### src/rtl/alu_issue_stage.sv
// rtl/alu_issue_stage.sv - command FIFO, EX register and result register around an external 8-bit ALU
module alu_issue_stage #(
    parameter int FIFO_DEPTH = 4
) (
    input  logic       clk,
    input  logic       reset,
    input  logic       cmd_valid,
    output logic       cmd_ready,
    input  logic [3:0] cmd_op,
    input  logic [7:0] cmd_a,
    input  logic [7:0] cmd_b,
    input  logic       cmd_use_acc,
    input  logic       acc_clr,
    output logic [7:0] alu_a,
    output logic [7:0] alu_b,
    output logic [3:0] alu_sel,
    input  logic [7:0] alu_out,
    input  logic       alu_carry,
    output logic       res_valid,
    input  logic       res_ready,
    output logic [7:0] res_data,
    output logic       res_carry,
    output logic       res_divz,
    output logic [7:0] acc
);
    localparam int PW = (FIFO_DEPTH > 1) ? $clog2(FIFO_DEPTH) : 1;
    localparam int CW = PW + 1;
    localparam int EW = 21;

    logic [FIFO_DEPTH-1:0][EW-1:0] fifo_mem_q, fifo_mem_d;
    logic [PW-1:0] wr_ptr_q, wr_ptr_d;
    logic [PW-1:0] rd_ptr_q, rd_ptr_d;
    logic [CW-1:0] count_q, count_d;

    logic       ex_valid_q, ex_valid_d;
    logic [7:0] alu_a_q, alu_a_d;
    logic [7:0] alu_b_q, alu_b_d;
    logic [3:0] alu_sel_q, alu_sel_d;

    logic       res_valid_q, res_valid_d;
    logic [7:0] res_data_q, res_data_d;
    logic       res_carry_q, res_carry_d;
    logic       res_divz_q, res_divz_d;
    logic [7:0] acc_q, acc_d;

    logic          fifo_full, fifo_empty;
    logic          push, pop, capture, ex_adv;
    logic [EW-1:0] head;
    logic          head_use_acc;
    logic [3:0]    head_op;
    logic [7:0]    head_a, head_b;
    logic          ex_div_zero;
    logic [7:0]    eff_data;
    logic          eff_carry, eff_divz;

    assign fifo_full  = (count_q == CW'(FIFO_DEPTH));
    assign fifo_empty = (count_q == '0);
    assign cmd_ready  = !fifo_full && !reset;
    assign push       = cmd_valid && cmd_ready;

    // EX frees up either by being empty or by handing off to the result register.
    assign capture = ex_valid_q && (!res_valid_q || res_ready);
    assign ex_adv  = !ex_valid_q || capture;
    assign pop     = !fifo_empty && ex_adv;

    assign head = fifo_mem_q[rd_ptr_q];
    assign {head_use_acc, head_op, head_a, head_b} = head;

    // Divide by zero overrides whatever the ALU drives.
    always_comb begin
        ex_div_zero = (alu_sel_q == 4'd3) && (alu_b_q == 8'd0);
        if (ex_div_zero) begin
            eff_data  = 8'hFF;
            eff_carry = 1'b0;
            eff_divz  = 1'b1;
        end else begin
            eff_data  = alu_out;
            eff_carry = (alu_sel_q == 4'd0) && alu_carry;
            eff_divz  = 1'b0;
        end
    end

    always_comb begin
        fifo_mem_d = fifo_mem_q;
        wr_ptr_d   = wr_ptr_q;
        rd_ptr_d   = rd_ptr_q;
        count_d    = count_q;
        if (push) begin
            fifo_mem_d[wr_ptr_q] = {cmd_use_acc, cmd_op, cmd_a, cmd_b};
            wr_ptr_d             = wr_ptr_q + PW'(1);
        end
        if (pop) begin
            rd_ptr_d = rd_ptr_q + PW'(1);
        end
        case ({push, pop})
            2'b10:   count_d = count_q + CW'(1);
            2'b01:   count_d = count_q - CW'(1);
            default: count_d = count_q;
        endcase
    end

    // A loading behind a valid EX chains off that EX result, not the stale acc.
    always_comb begin
        ex_valid_d = ex_valid_q;
        alu_a_d    = alu_a_q;
        alu_b_d    = alu_b_q;
        alu_sel_d  = alu_sel_q;
        if (pop) begin
            ex_valid_d = 1'b1;
            alu_a_d    = head_use_acc ? (ex_valid_q ? eff_data : acc_q) : head_a;
            alu_b_d    = head_b;
            alu_sel_d  = head_op;
        end else if (capture) begin
            ex_valid_d = 1'b0;
        end
    end

    always_comb begin
        res_valid_d = res_valid_q && !res_ready;
        res_data_d  = res_data_q;
        res_carry_d = res_carry_q;
        res_divz_d  = res_divz_q;
        acc_d       = acc_q;
        if (capture) begin
            res_valid_d = 1'b1;
            res_data_d  = eff_data;
            res_carry_d = eff_carry;
            res_divz_d  = eff_divz;
            acc_d       = eff_data;
        end else if (acc_clr) begin
            acc_d = 8'd0;
        end
    end

    always_ff @(posedge clk) begin
        if (reset) begin
            fifo_mem_q  <= '0;
            wr_ptr_q    <= '0;
            rd_ptr_q    <= '0;
            count_q     <= '0;
            ex_valid_q  <= 1'b0;
            alu_a_q     <= 8'd0;
            alu_b_q     <= 8'd0;
            alu_sel_q   <= 4'd0;
            res_valid_q <= 1'b0;
            res_data_q  <= 8'd0;
            res_carry_q <= 1'b0;
            res_divz_q  <= 1'b0;
            acc_q       <= 8'd0;
        end else begin
            fifo_mem_q  <= fifo_mem_d;
            wr_ptr_q    <= wr_ptr_d;
            rd_ptr_q    <= rd_ptr_d;
            count_q     <= count_d;
            ex_valid_q  <= ex_valid_d;
            alu_a_q     <= alu_a_d;
            alu_b_q     <= alu_b_d;
            alu_sel_q   <= alu_sel_d;
            res_valid_q <= res_valid_d;
            res_data_q  <= res_data_d;
            res_carry_q <= res_carry_d;
            res_divz_q  <= res_divz_d;
            acc_q       <= acc_d;
        end
    end

    assign alu_a     = alu_a_q;
    assign alu_b     = alu_b_q;
    assign alu_sel   = alu_sel_q;
    assign res_valid = res_valid_q;
    assign res_data  = res_data_q;
    assign res_carry = res_carry_q;
    assign res_divz  = res_divz_q;
    assign acc       = acc_q;

endmodule

### config.mk
export PLATFORM = asap7
export DESIGN_NAME = alu_issue_stage
export DESIGN_NICKNAME = d
export VERILOG_FILES = /design/src/rtl/alu_issue_stage.sv
export SDC_FILE = /design/constraint.sdc
export NUM_CORES = 1
export LEC_CHECK = 0
export BUFFER_PORTS_ARGS = -buffer_cell BUFx2_ASAP7_75t_R
export CORE_ASPECT_RATIO = 1.5
export CORE_UTILIZATION = 66
export CORNER = BC
export CTS_BUF_LIST = BUFx8_ASAP7_75t_R
export DETAILED_ROUTE_END_ITERATION = 10
export PLACE_DENSITY = 0.94
export SETUP_SLACK_MARGIN = 40.0
export SYNTH_ARGS = -nofsm -noshare
export SYNTH_HDL_FRONTEND = slang
export SYNTH_SLANG_ARGS = --single-unit
### constraint.sdc
# times in ps, capacitances in fF
create_clock -name clk -period 350 [get_ports clk]
set_input_delay 0 -clock clk [delete_from_list [all_inputs] [get_ports clk]]
set_output_delay 0 -clock clk [all_outputs]
set_load 3 [all_outputs]
-- After elaboration in Yosys (flattened, before gate mapping)
Index checks and enable logic that the tools add are counted.
- logic and storage cells: 65
- output and inout bits: 40
- flip-flop bits (word level): 131
- input port bits: 35
- magnitude comparators: 3
- reduce and logical (&&, ||, !) cells: 22
- multiplexer cells: 16
- equal/unequal tests: 4
- add/subtract/negate cells: 4
- operators by type and width (kind ; number):
    84-bit bitwise mux ; 1
    21-bit binary-select mux with 2-bit select ; 1
    21-bit demux with 2-bit select ; 1
    21-bit 2-to-1 mux ; 2
    8-bit 2-to-1 mux ; 5
    1-bit logical AND ; 8
    8-bit logical NOT ; 1
    1-bit logical NOT ; 6
    2-bit by 3-bit < comparator with 1-bit output, second input constant ; 2
    3-bit one-hot mux with 2 select lines ; 1
    2-bit nonzero test ; 3
    1-bit 2-to-1 mux ; 5
    2-bit by 1-bit adder with 2-bit output, second input constant ; 2
    4-bit by 2-bit == test with 1-bit output, second input constant ; 1
    4-bit logical NOT ; 1
    3-bit by 1-bit adder with 3-bit output, second input constant ; 1
    3-bit == test, second input constant ; 1
    3-bit logical NOT ; 1
    3-bit by 1-bit subtractor with 3-bit output, second input constant ; 1
    2-bit by 1-bit == test with 1-bit output, second input constant ; 1
    2-bit == test, second input constant ; 1
    2-bit by 1-bit greater-or-equal comparator with 1-bit output, second input constant ; 1
    1-bit logical OR ; 2

-- Depth between registers and ports, before layout
Gate-level depths: netlist (run 1).
- depth in word-level cells: 7
- gate-level depth with buffers: 9
- gate-level depth less buffers: 5

-- Least setup slack after synthesis (run 1)
Ideal clock, no wire load.
- path kind: register -> register
- start point: register count_q[0]
- end point: register wr_ptr_q[1]
- data required time: 334.9 ps
- buffers on the path: 3
- cell stages (with the launch flop): 8
- arrival time: 185.4 ps
- path slack: 149.5 ps
- setup time: 15.1 ps
- period minus slack after synthesis: 200.5 ps
- cell sequence: DFFHQNx1 NAND2x1 OA211x2 BUFx6f AND3x1 BUFx6f BUFx2 OA21x2
- cells in the longest elaborated chain, start to end: 4
- ends and longest elaborated chain (item ; RTL line ; RTL):
    start: declaration ; 33 ; logic [CW-1:0] count_q, count_d;
    start signal: assignment ; 154 ; count_q <= count_d;
    3-bit == test ; 56 ; assign fifo_full = (count_q == CW'(FIFO_DEPTH));
    1-bit logical NOT ; 58 ; assign cmd_ready = !fifo_full && !reset;
    1-bit logical AND ; 58 ;
    1-bit logical AND ; 59 ; assign push = cmd_valid && cmd_ready;
    end signal: assignment ; 152 ; wr_ptr_q <= wr_ptr_d;
    end: declaration ; 31 ; logic [PW-1:0] wr_ptr_q, wr_ptr_d;
No other way between the ends.
A chain may end at the register's enable or synchronous reset.

-- Worst setup path after layout (run 1)
- start point: register count_q[0]
- end point: register fifo_mem_q[53] (netlist name)
- cells in the longest elaborated chain, start to end: 4
- ends and longest elaborated chain (item ; RTL line ; RTL):
    3-bit == test ; 56 ;
    1-bit logical NOT ; 58 ;
    1-bit logical AND ; 58 ;
    1-bit logical AND ; 59 ;
    end signal: assignment ; 151 ; fifo_mem_q <= fifo_mem_d;
    end: declaration ; 30 ; logic [FIFO_DEPTH-1:0][EW-1:0] fifo_mem_q, fifo_mem_d;
No other way between the ends.

==> out/results.ini, run 1 <==
[worst_hold_path]
hold_depth=5
hold_start=alu_out[2]
min_path_type=in2reg

[yosys]
syn-num-nets=733
yosys_warnings=1
synth.ff_latch_count=131
netlist_instances=698
synth.area.top_cells=DFFHQNx1, NOR3x1, OA211x2
synth_top_cell_by_area=DFFHQNx1
netlist.area_leader.share_pct=40.1
synth.avg_cell_area_um2=0.136
syn-cell-area_um2=95.2
synth.distinct_cells=29
synth_seq_area_share_pct=40.1

[route]
antenna_left=0
routed_wl_um=2070
firstDrtPassIters=4
drt_iter0_markers=274
post_drt_wl_per_cell_um=2.10
route.detailed.drc=0
vias=7077
drt-vias-per-instance=7.18

[die]
initial_core_util_pct=66.8
die_w_um=11.8
core_um2=143
row_count=54
die-area_um2=197
io_pins=75
die_h_um=16.7

[timing]
worst_pin_slew_ps=171
setup_tns_ps=0
hold_slack_ps=2.29
rsz0062_at_grt=false
fin_skew_ps=3.19
setup_violations=0
hold_viol_final=0
fmax_mhz=3650
slew_headroom_pct=46.5
slew_violations=0
post-route-period-util_pct=78.3
fin_crit_ps=274

[placement]
portBuffers=74
dpl.hpwl_um=1160
place_congestion=0.545
dp.cells=832

[clocking]
cts.sinks=131
clockRootBuffer=BUFx8
h-tree-depth=4
clkTransAtPathRegs_ps=12
cts_made_buffers=17
cts_buffer_depth=2
tritoncts=done
ctsResizeCount=0
clkLatencyLatePin_ps=47

[global_route]
grt_pass1_vias=6998
grt_max_degree=81
grt_pass1_wl_um=3340
grt_util_m4_pct=4.08
m2_usage_pct=25.6
grt_busiest_layer=M3
use_m3_pct=29.2
overflow=0
grt_use_total_pct=13.0

[final_layout]
synthToLayoutAreaGrowth_pct=17.5
nets=900
multi_input_area_um2=46.9
fin_cells=986
nFillCells=508
antenna_cells=0
layout_commonest_cell=BUFx2
drive_gt1_share_pct=39.9
most-common-layout-cells=BUFx2, DFFHQNx1, INVx1, NOR3x1, AO21x1
area.sequential_um2=38.2

[setup_path]
worstSetupEndpointType=flop
r2r-start=count_q[0]
startpoint_type=flop
cp.arrival_ps=317
startpoint=count_q[0]
reg2regPathDepth=7
cp.required_ps=393
crit_type=reg2reg
worst-path-max-fanout=40

[pwr]
cellPowerDensity_nw_per_um2=11600
combPwrFrac_pct=14.2
peakVddDrop_uv=5220
seqPwrFrac_pct=47.8
p_leak_nw=68.7
switching_share_pct=26.4
p_switching_mw=0.343
p_total_mw=1.30
p_int_mw=0.955
p_clk_share_pct=38.0

[outcome]
status=completed

[run]
cap_violations=0

## cell usage after synthesis
master,instances
XOR2x2,1
NOR3x1,84
OA211x2,41
BUFx3,4
AOI21x1,14
AND3x1,18
OAI21x1,14
INVx1,89
INVx2,1
XNOR2x2,3
AND5x1,3
AO21x2,40
DFFHQNx1,131
OA21x2,13
NAND2x1,52
AND4x1,2
AO221x1,5
NOR2x1,20
BUFx2,40
BUFx6f,5
AO21x1,53
AO32x1,4
BUFx12f,8
AOI221x1,4
OR2x2,7
AND2x2,8
OR4x1,2
OR3x1,31
BUFx5,1
## through the flow
step,setup slack (ps),utilization (%),instance area [µm²]
global route,69.3,78.5,112
CTS,83.2,78.5,112
finish,76.0,78.5,112
floorplan,149,-,95.2
global placement,99.0,69.3,98.7
detailed placement,93.1,69.3,98.7
## per-layer routing
| metal | vias up | wire length, µm |
|---|---|---|
| M3 | 510 | 1130 |
| M5 | 0 | 74 |
| M7 | - | 0 |
| M4 | 85 | 215 |
| M2 | 3786 | 647 |
| M6 | 0 | 0 |
| M1 | 2696 | - |
## critical path: stages, from the launching register on
cell and delay (ps):
DFFHQNx1 51, NAND2x1 24, OA211x2 35, AND3x1 27
BUFx3 48, NOR3x1 29, AO21x1 20, BUFx2 14
## registers in the layout, summed over array words and instances, names as in the netlist
signal and flops:
rd_ptr_q 2, res_divz 1, fifo_mem_q 84, count_q 3, alu_b 8, alu_a 8, res_carry 1, acc 8
wr_ptr_q 2, res_data 8, alu_sel 4, ex_valid_q 1, res_valid 1
## power groups by stage
| stage | registers [mW] | logic [mW] | clock network [mW] |
|---|---|---|---|
| 2_1_floorplan | 0.632 | 0.133 | 0 |
| 3_3_place_gp | 0.636 | 0.150 | 0 |
| 3_5_place_dp | 0.637 | 0.153 | 0 |
| 4_1_cts | 0.620 | 0.179 | 0.491 |
| 5_1_grt | 0.621 | 0.190 | 0.513 |
| 6_report | 0.621 | 0.184 | 0.493 |
## final cells by class
| type | instances | area share [%] |
|---|---|---|
| flip-flops and latches | 131 | 34.2 |
| repair buffers | 206 | 13.8 |
| clock inverters | 12 | 0.704 |
| clock buffers | 20 | 3.13 |
| well taps | 108 | 2.81 |
| inverters | 90 | 3.53 |
| multi-input cells | 419 | 41.9 |
## path summary, 6_finish.rpt
check / end / slack [ps]
max: fifo_mem_q[53] / 76
max reg2reg: fifo_mem_q[53] / 76
min reg2reg: alu_a[3] / 45
min: alu_a[2] / 2
## repair_timing
action | CTS | global route
endpoints found under the setup margin | 0 | 0
hold endpoints to repair | 123 | 1
hold buffers | 121 | 1
setup buffers | 0 | 0
## cells by family (layout without fill, tap and decap cells)
family,Yosys count,count (layout),synth area share (%)
and+or+nand+nor,227,227,27.4
AOI/OAI and AO/OA,188,188,21.1
buffers and inverters,148,328,10.7
xor gates and xnor gates,4,4,0.674
DFF,131,131,40.1
(Power assumes the default switching activity.)
==> run 2, diff against run 1 <==
--- a/config.mk
+++ b/config.mk
@@ -7,11 +7,11 @@
 export LEC_CHECK = 0
 export BUFFER_PORTS_ARGS = -buffer_cell BUFx2_ASAP7_75t_R
 export CORE_ASPECT_RATIO = 1.5
-export CORE_UTILIZATION = 66
+export CORE_UTILIZATION = 55
 export CORNER = BC
 export CTS_BUF_LIST = BUFx8_ASAP7_75t_R
 export DETAILED_ROUTE_END_ITERATION = 10
-export PLACE_DENSITY = 0.94
+export PLACE_DENSITY = 0.85
 export SETUP_SLACK_MARGIN = 40.0
 export SYNTH_ARGS = -nofsm -noshare
 export SYNTH_HDL_FRONTEND = slang
==> constraint.sdc (replaced) <==
# times in ps, capacitances in fF
create_clock -name clk -period 242 [get_ports clk]
set_input_delay 0 -clock clk [delete_from_list [all_inputs] [get_ports clk]]
set_output_delay 0 -clock clk [all_outputs]
set_load 3 [all_outputs]
==> run 2 against run 1 <==
Global-route usage shrank 3.5 points. Power increased by 44%. Sequential cell count did not move. Final area grew 1.0%. Via count shrank 5.4%. Largest power group unchanged. Sequential power up 44%. Cell count is 0.71% higher.
==> out/results.ini, run 2 (synthesis gave the netlist of run 1 again) <==
[outcome]
status=completed

[timing]
setup_violations=0  ; unchanged
slew_violations=0  ; unchanged
post-route-period-util_pct=84.0  ; +5.7 points
hold_viol_final=0  ; unchanged
fin_skew_ps=3.93  ; +0.738 ps
setup_tns_ps=0  ; unchanged
fmax_mhz=4920  ; +35%
fin_crit_ps=203  ; -70.8 ps
slew_headroom_pct=45.9  ; -0.57 points
worst_pin_slew_ps=173  ; +1.81 ps
rsz0062_at_grt=true

[worst_hold_path]
hold_depth=5  ; unchanged
min_path_type=in2reg
hold_start=cmd_b[3]
min_to=fifo_mem_q[45]

[placement]
place_area_um2=100  ; +1.6%
portBuffers=74  ; unchanged
dpl.hpwl_um=1210  ; +3.6%
place_congestion=0.544  ; -0.26%

[clocking]
clkTransAtPathRegs_ps=14  ; +2 ps
cts_made_buffers=17  ; unchanged
tritoncts=done
h-tree-depth=4  ; unchanged
clkLatencyLatePin_ps=48  ; about the same
clockRootBuffer=BUFx8
cts_buffer_depth=2  ; unchanged
cts.sinks=131  ; unchanged

[global_route]
grt_pass1_vias=6463  ; -7.6%
grt_use_total_pct=9.57  ; -3.5 points
grt_max_degree=58  ; -28%
overflow=0  ; unchanged
grt_pass1_wl_um=2950  ; -12%

[route]
drt-vias-per-instance=6.74  ; -6.0%
routed_wl_um=1770  ; -15%
route.detailed.drc=0  ; unchanged
vias=6697  ; -5.4%
post_drt_wl_per_cell_um=1.78  ; -15%
antenna_left=0  ; unchanged
firstDrtPassIters=4  ; unchanged
drt_iter0_markers=172  ; -37%

[pwr]
peakVddDrop_uv=7720  ; +48%
cellPowerDensity_nw_per_um2=16600  ; +43%
p_leak_nw=69.5  ; +1.3%
p_total_mw=1.87  ; +44%

[setup_path]
worst-path-max-fanout=26  ; -35%
worstSetupEndpointType=flop
regToRegSetupSlack_ps=39  ; -37 ps
cp.required_ps=287  ; -106 ps
reg2regPathDepth=6  ; -1
r2r_end=fifo_mem_q[44]
r2r-start=count_q[1]
crit_type=reg2reg
cp.arrival_ps=248  ; -69 ps
startpoint_type=flop

[final_layout]
drive_gt1_share_pct=40.1  ; +0.25 points
nets=897  ; -0.33%
antenna_cells=0  ; unchanged
fin_util_pct=66.3  ; -12 points
synthToLayoutAreaGrowth_pct=18.7
fin_area_um2=113  ; +1.0%
top_register=fifo_mem_q
most-common-layout-cells=BUFx2, DFFHQNx1, INVx1, NOR3x1, AO21x1
layout_commonest_cell=BUFx2
largest_reg_flops=84  ; unchanged

[die]
initial_core_util_pct=55.9  ; -11 points
die_h_um=18.1  ; +8.4%
io_pins=75  ; unchanged
core_um2=170  ; +20%
row_count=59  ; +9.3%
die-area_um2=231  ; +17%
die_w_um=12.7  ; +7.9%

[run]
cap_violations=0  ; unchanged

==> run 2: changes by cell type in the layout (fill, tap and decap cells not counted), moves of 2 or more <==
cell,change
BUFx2,-22
BUFx3,+13
BUFx4f,+3
BUFx8,-3
INVx1,-3
CKINVDCx5p33,+2
INVx5,+2
INVx6,+2
==> run 2: per-stage QoR <==
| stage | std cells | setup slack [ps] | hold WS, ps |
|---|---|---|---|
| floorplan | 698 | 41.5 | 3.58 |
| global placement | 856 | 29.7 | 19.3 |
| detailed placement | 856 | 25.9 | 19.5 |
| CTS | 989 | 41.4 | 2.44 |
| global route | 993 | 37.7 | 3.18 |
| finish | 993 | 38.8 | 3.34 |
==> run 2: worst max path at each step <==
stage / startpoint / endpoint / slack [ps] / cells after the start
floorplan: count_q[0] / wr_ptr_q[1] / 41 / 7
global placement: count_q[1] / fifo_mem_q[10] / 30 / 6
detailed placement: count_q[1] / fifo_mem_q[10] / 26 / 6
CTS: count_q[0] / fifo_mem_q[56] / 41 / 7
global route: count_q[1] / fifo_mem_q[44] / 38 / 6
finish: count_q[1] / fifo_mem_q[44] / 39 / 6
==> run 2: power by group <==
group | internal [mW] | switching, mW | total [mW]
clock network | 0.354 | 0.362 | 0.716
logic | 0.128 | 0.136 | 0.265
registers | 0.862 | 0.0297 | 0.892
==> run 2: cell type report <==
type / instances / area [µm²]
clock buffers: 17 / 2.97
flip-flops and latches: 131 / 38.2
inverters: 90 / 3.95
well taps: 118 / 3.44
clock inverters: 15 / 1.72
fillers: 790 / 57.3
multi-input cells: 419 / 47.0
repair buffers: 203 / 15.7
==> run 2: layer usage <==
layer / routed length [µm] / part of all wire [%] / vias up / global-route usage [%]
M3: 971 / 55 / 314 / 21.4
M7: 0 / 0 / - / 0
M4: 134 / 7.6 / 60 / 2.51
M1: - / - / 2690 / -
M5: 42 / 2.4 / 0 / 2.55
M6: 0 / 0 / 0 / 0
M2: 619 / 35 / 3633 / 19.8
==> run 2: worst max-delay path: stages (launching register included) <==
cell      delay [ps]
DFFHQNx1          41
NAND2x1           18
OA211x2           32
AND3x1            24
BUFx5             28
NOR3x1            21
AO21x2            22
==> run 2: timing repair <==
action | CTS | global route
endpoints found under the hold margin | 109 | 0
pin swaps | 0 | 2
hold buffers | 100 | 0
endpoints found under the setup margin | 54 | 14
gates resized for setup | 9 | 2
setup buffers | 1 | 4
==> run 3, diff against run 2 <==
--- a/config.mk
+++ b/config.mk
@@ -7,11 +7,11 @@
 export LEC_CHECK = 0
 export BUFFER_PORTS_ARGS = -buffer_cell BUFx2_ASAP7_75t_R
 export CORE_ASPECT_RATIO = 1.5
-export CORE_UTILIZATION = 55
+export CORE_UTILIZATION = 61
 export CORNER = BC
 export CTS_BUF_LIST = BUFx8_ASAP7_75t_R
 export DETAILED_ROUTE_END_ITERATION = 10
-export PLACE_DENSITY = 0.85
+export PLACE_DENSITY = 0.89
 export SETUP_SLACK_MARGIN = 40.0
 export SYNTH_ARGS = -nofsm -noshare
 export SYNTH_HDL_FRONTEND = slang
==> constraint.sdc (replaced) <==
# times in ps, capacitances in fF
create_clock -name clk -period 190 [get_ports clk]
set_input_delay 0 -clock clk [delete_from_list [all_inputs] [get_ports clk]]
set_output_delay 0 -clock clk [all_outputs]
set_load 3 [all_outputs]
==> run 3 against run 2 <==
Sequential share of layout area is 2.9 points lower. Worst setup slack got worse by 36 ps. Clock-buffer cell count grew 3. Via count grew 17%.
==> out/results.ini, run 3 (synthesis gave the netlist of run 1 again) <==
[outcome]
status=completed

[clocking]
cts.sinks=131  ; unchanged
h-tree-depth=4  ; unchanged
clkTransAtPathRegs_ps=12  ; about the same
clkLatencyLatePin_ps=49  ; about the same
cts_made_buffers=17  ; unchanged
tritoncts=done
cts_buffer_depth=2  ; unchanged
clockRootBuffer=BUFx8

[placement]
place_congestion=0.548  ; +0.75%
pre_cts_slack_ps=1.18  ; -24.7 ps
portBuffers=74  ; unchanged
dpl.hpwl_um=1290  ; +6.7%
dp.cells=877  ; +2.5%

[route]
vias=7826  ; +17%
wl_m3_um=1450  ; +50%
routed_wl_um=2640  ; +50%
wl_m2_um=769  ; +24%
drt_iter0_markers=183  ; +6.4%
route.m4.wl_um=330  ; +150%
antenna_left=0  ; unchanged
post_drt_wl_per_cell_um=2.56  ; +44%
drt-vias-per-instance=7.57  ; +12%
firstDrtPassIters=4  ; unchanged
route.detailed.drc=0  ; unchanged

[pwr]
combPwrFrac_pct=17.3  ; +3.2 points
switching_share_pct=27.5  ; -0.63 points
seqPwrFrac_pct=45.7  ; -1.9 points
p_int_mw=1.81  ; +35%
cellPowerDensity_nw_per_um2=20200  ; +22%
p_leak_nw=81.9  ; +18%
p_clk_share_pct=37.0  ; -1.2 points
p_switching_mw=0.688  ; +30%
peakVddDrop_uv=11300  ; +46%

[global_route]
grt_use_total_pct=13.4  ; +3.8 points
grt_pass1_vias=7135  ; +10%
grt_pass1_wl_um=3650  ; +24%
grt_max_degree=45  ; -22%
overflow=0  ; unchanged

[final_layout]
fin_cells=1034  ; +4.1%
antenna_cells=0  ; unchanged
largest_reg_flops=84  ; unchanged
multi_input_area_um2=51.0  ; +8.4%
synthToLayoutAreaGrowth_pct=29.7
layout_commonest_cell=BUFx2
nFillCells=481  ; -39%
nets=944  ; +5.2%
most-common-layout-cells=BUFx2, DFFHQNx1, INVx1, NOR3x1, AO21x1
drive_gt1_share_pct=47.6  ; +7.5 points
top_register=fifo_mem_q
area.sequential_um2=38.2  ; about the same

[setup_path]
crit_family=simple AND/OR/NAND/NOR gates
cp.required_ps=234  ; -53 ps
crit_chain=NAND2x2 > OA211x2 > AND3x4 > BUFx12f > NOR3x1 > AO21x2
worst-path-max-fanout=8  ; -69%
worstSetupEndpointType=flop
worst-path-buf-inv=1  ; unchanged
cp.arrival_ps=231  ; -17 ps
crit_path_max_incr_delay_ps=48  ; +7 ps
crit_type=reg2reg
critPathSlowestCell=DFFHQNx2
startpoint_type=flop

[timing]
setup_violations=0  ; unchanged
slew_violations=0  ; unchanged
fmax_mhz=5340  ; +8.5%
slew_headroom_pct=42.6  ; -3.3 points
setup_ws_ps=2.70  ; -36.1 ps
post-route-period-util_pct=98.6  ; +15 points
hold_viol_final=0  ; unchanged
rsz0062_at_grt=true
fin_skew_ps=4.21  ; +0.278 ps
fin_crit_ps=187  ; -15.9 ps
worst_pin_slew_ps=184  ; +10.6 ps
setup_tns_ps=0  ; unchanged

[die]
row_count=56  ; -5.1%
initial_core_util_pct=62.0  ; +6.1 points
die_h_um=17.3  ; -4.5%
die-area_um2=211  ; -8.5%
die_w_um=12.2  ; -4.3%
io_pins=75  ; unchanged
core_um2=153  ; -9.9%

[run]
cap_violations=0  ; unchanged

[worst_hold_path]
min_path_type=in2reg

==> run 3: cell types whose count changed in the layout (fill, tap and decap cells not counted), sizes merged <==
cell,delta
INV,-1
NOR2,+1
CKINVDC,-2
BUF,+49
==> run 3: path summary, 6_finish.rpt <==
path              cells past startpoint  startpoint  slack (ps)        endpoint
setup / recovery                      6  count_q[0]           3  fifo_mem_q[35]
hold / removal                        5   res_ready           2      ex_valid_q
setup reg to reg                      6  count_q[0]           3  fifo_mem_q[35]
hold reg to reg                       1    alu_a[3]          44        alu_a[3]
==> run 3: area by class of cell <==
type                    count  share of cell area (%)
multi-input cells         420                    41.3
flip-flops and latches    131                    31.0
repair buffers            249                    18.4
inverters                  90                    3.23
clock buffers              20                    2.83
well taps                 112                    2.64
clock inverters            12                   0.637
==> run 3: metal layers <==
metal / GRT usage (%) / part of all wire [%]
M2: 26.3 / 29
M3: 30.0 / 55
M4: 4.21 / 12
M5: 4.28 / 3.2
M6: 0 / 0
M7: 0 / 0.15
==> run 3: worst reg2reg max path: cells and delay by family, from the launching register on <==
kind                   cells  stage delay (ps)
and+or+nand+nor            3               62
DFF                        1               48
buffers and inverters      1               19
AOI/OAI and AO/OA          2               55
==> run 3: per-stage QoR <==
stage          instance area (µm²)  util (%)  total power [mW]  hold WS (ps)
2_1_floorplan                 97.3         -              1.43          2.96
3_5_place_dp                   104      67.6              1.48          18.5
4_1_cts                        120      78.0              2.43          3.44
3_3_place_gp                   104      67.6              1.48          18.3
6_report                       124      80.5              2.50          1.73
5_1_grt                        124      80.5              2.52          2.17
==> run 3: power by group through the flow <==
stage | Clock, mW | Combinational, mW | Sequential [mW]
2_1_floorplan | 0 | 0.266 | 1.16
3_3_place_gp | 0 | 0.313 | 1.17
3_5_place_dp | 0 | 0.317 | 1.17
4_1_cts | 0.906 | 0.386 | 1.14
5_1_grt | 0.942 | 0.440 | 1.14
6_report | 0.924 | 0.431 | 1.14
==> run 3: what timing repair did <==
action	4_1_cts	5_1_grt
pin swaps	17	16
endpoints found under the hold margin	121	0
endpoints found under the setup margin	125	128
setup buffers	12	10
hold buffers	92	0
gates cloned	10	1
gates resized for setup	48	37
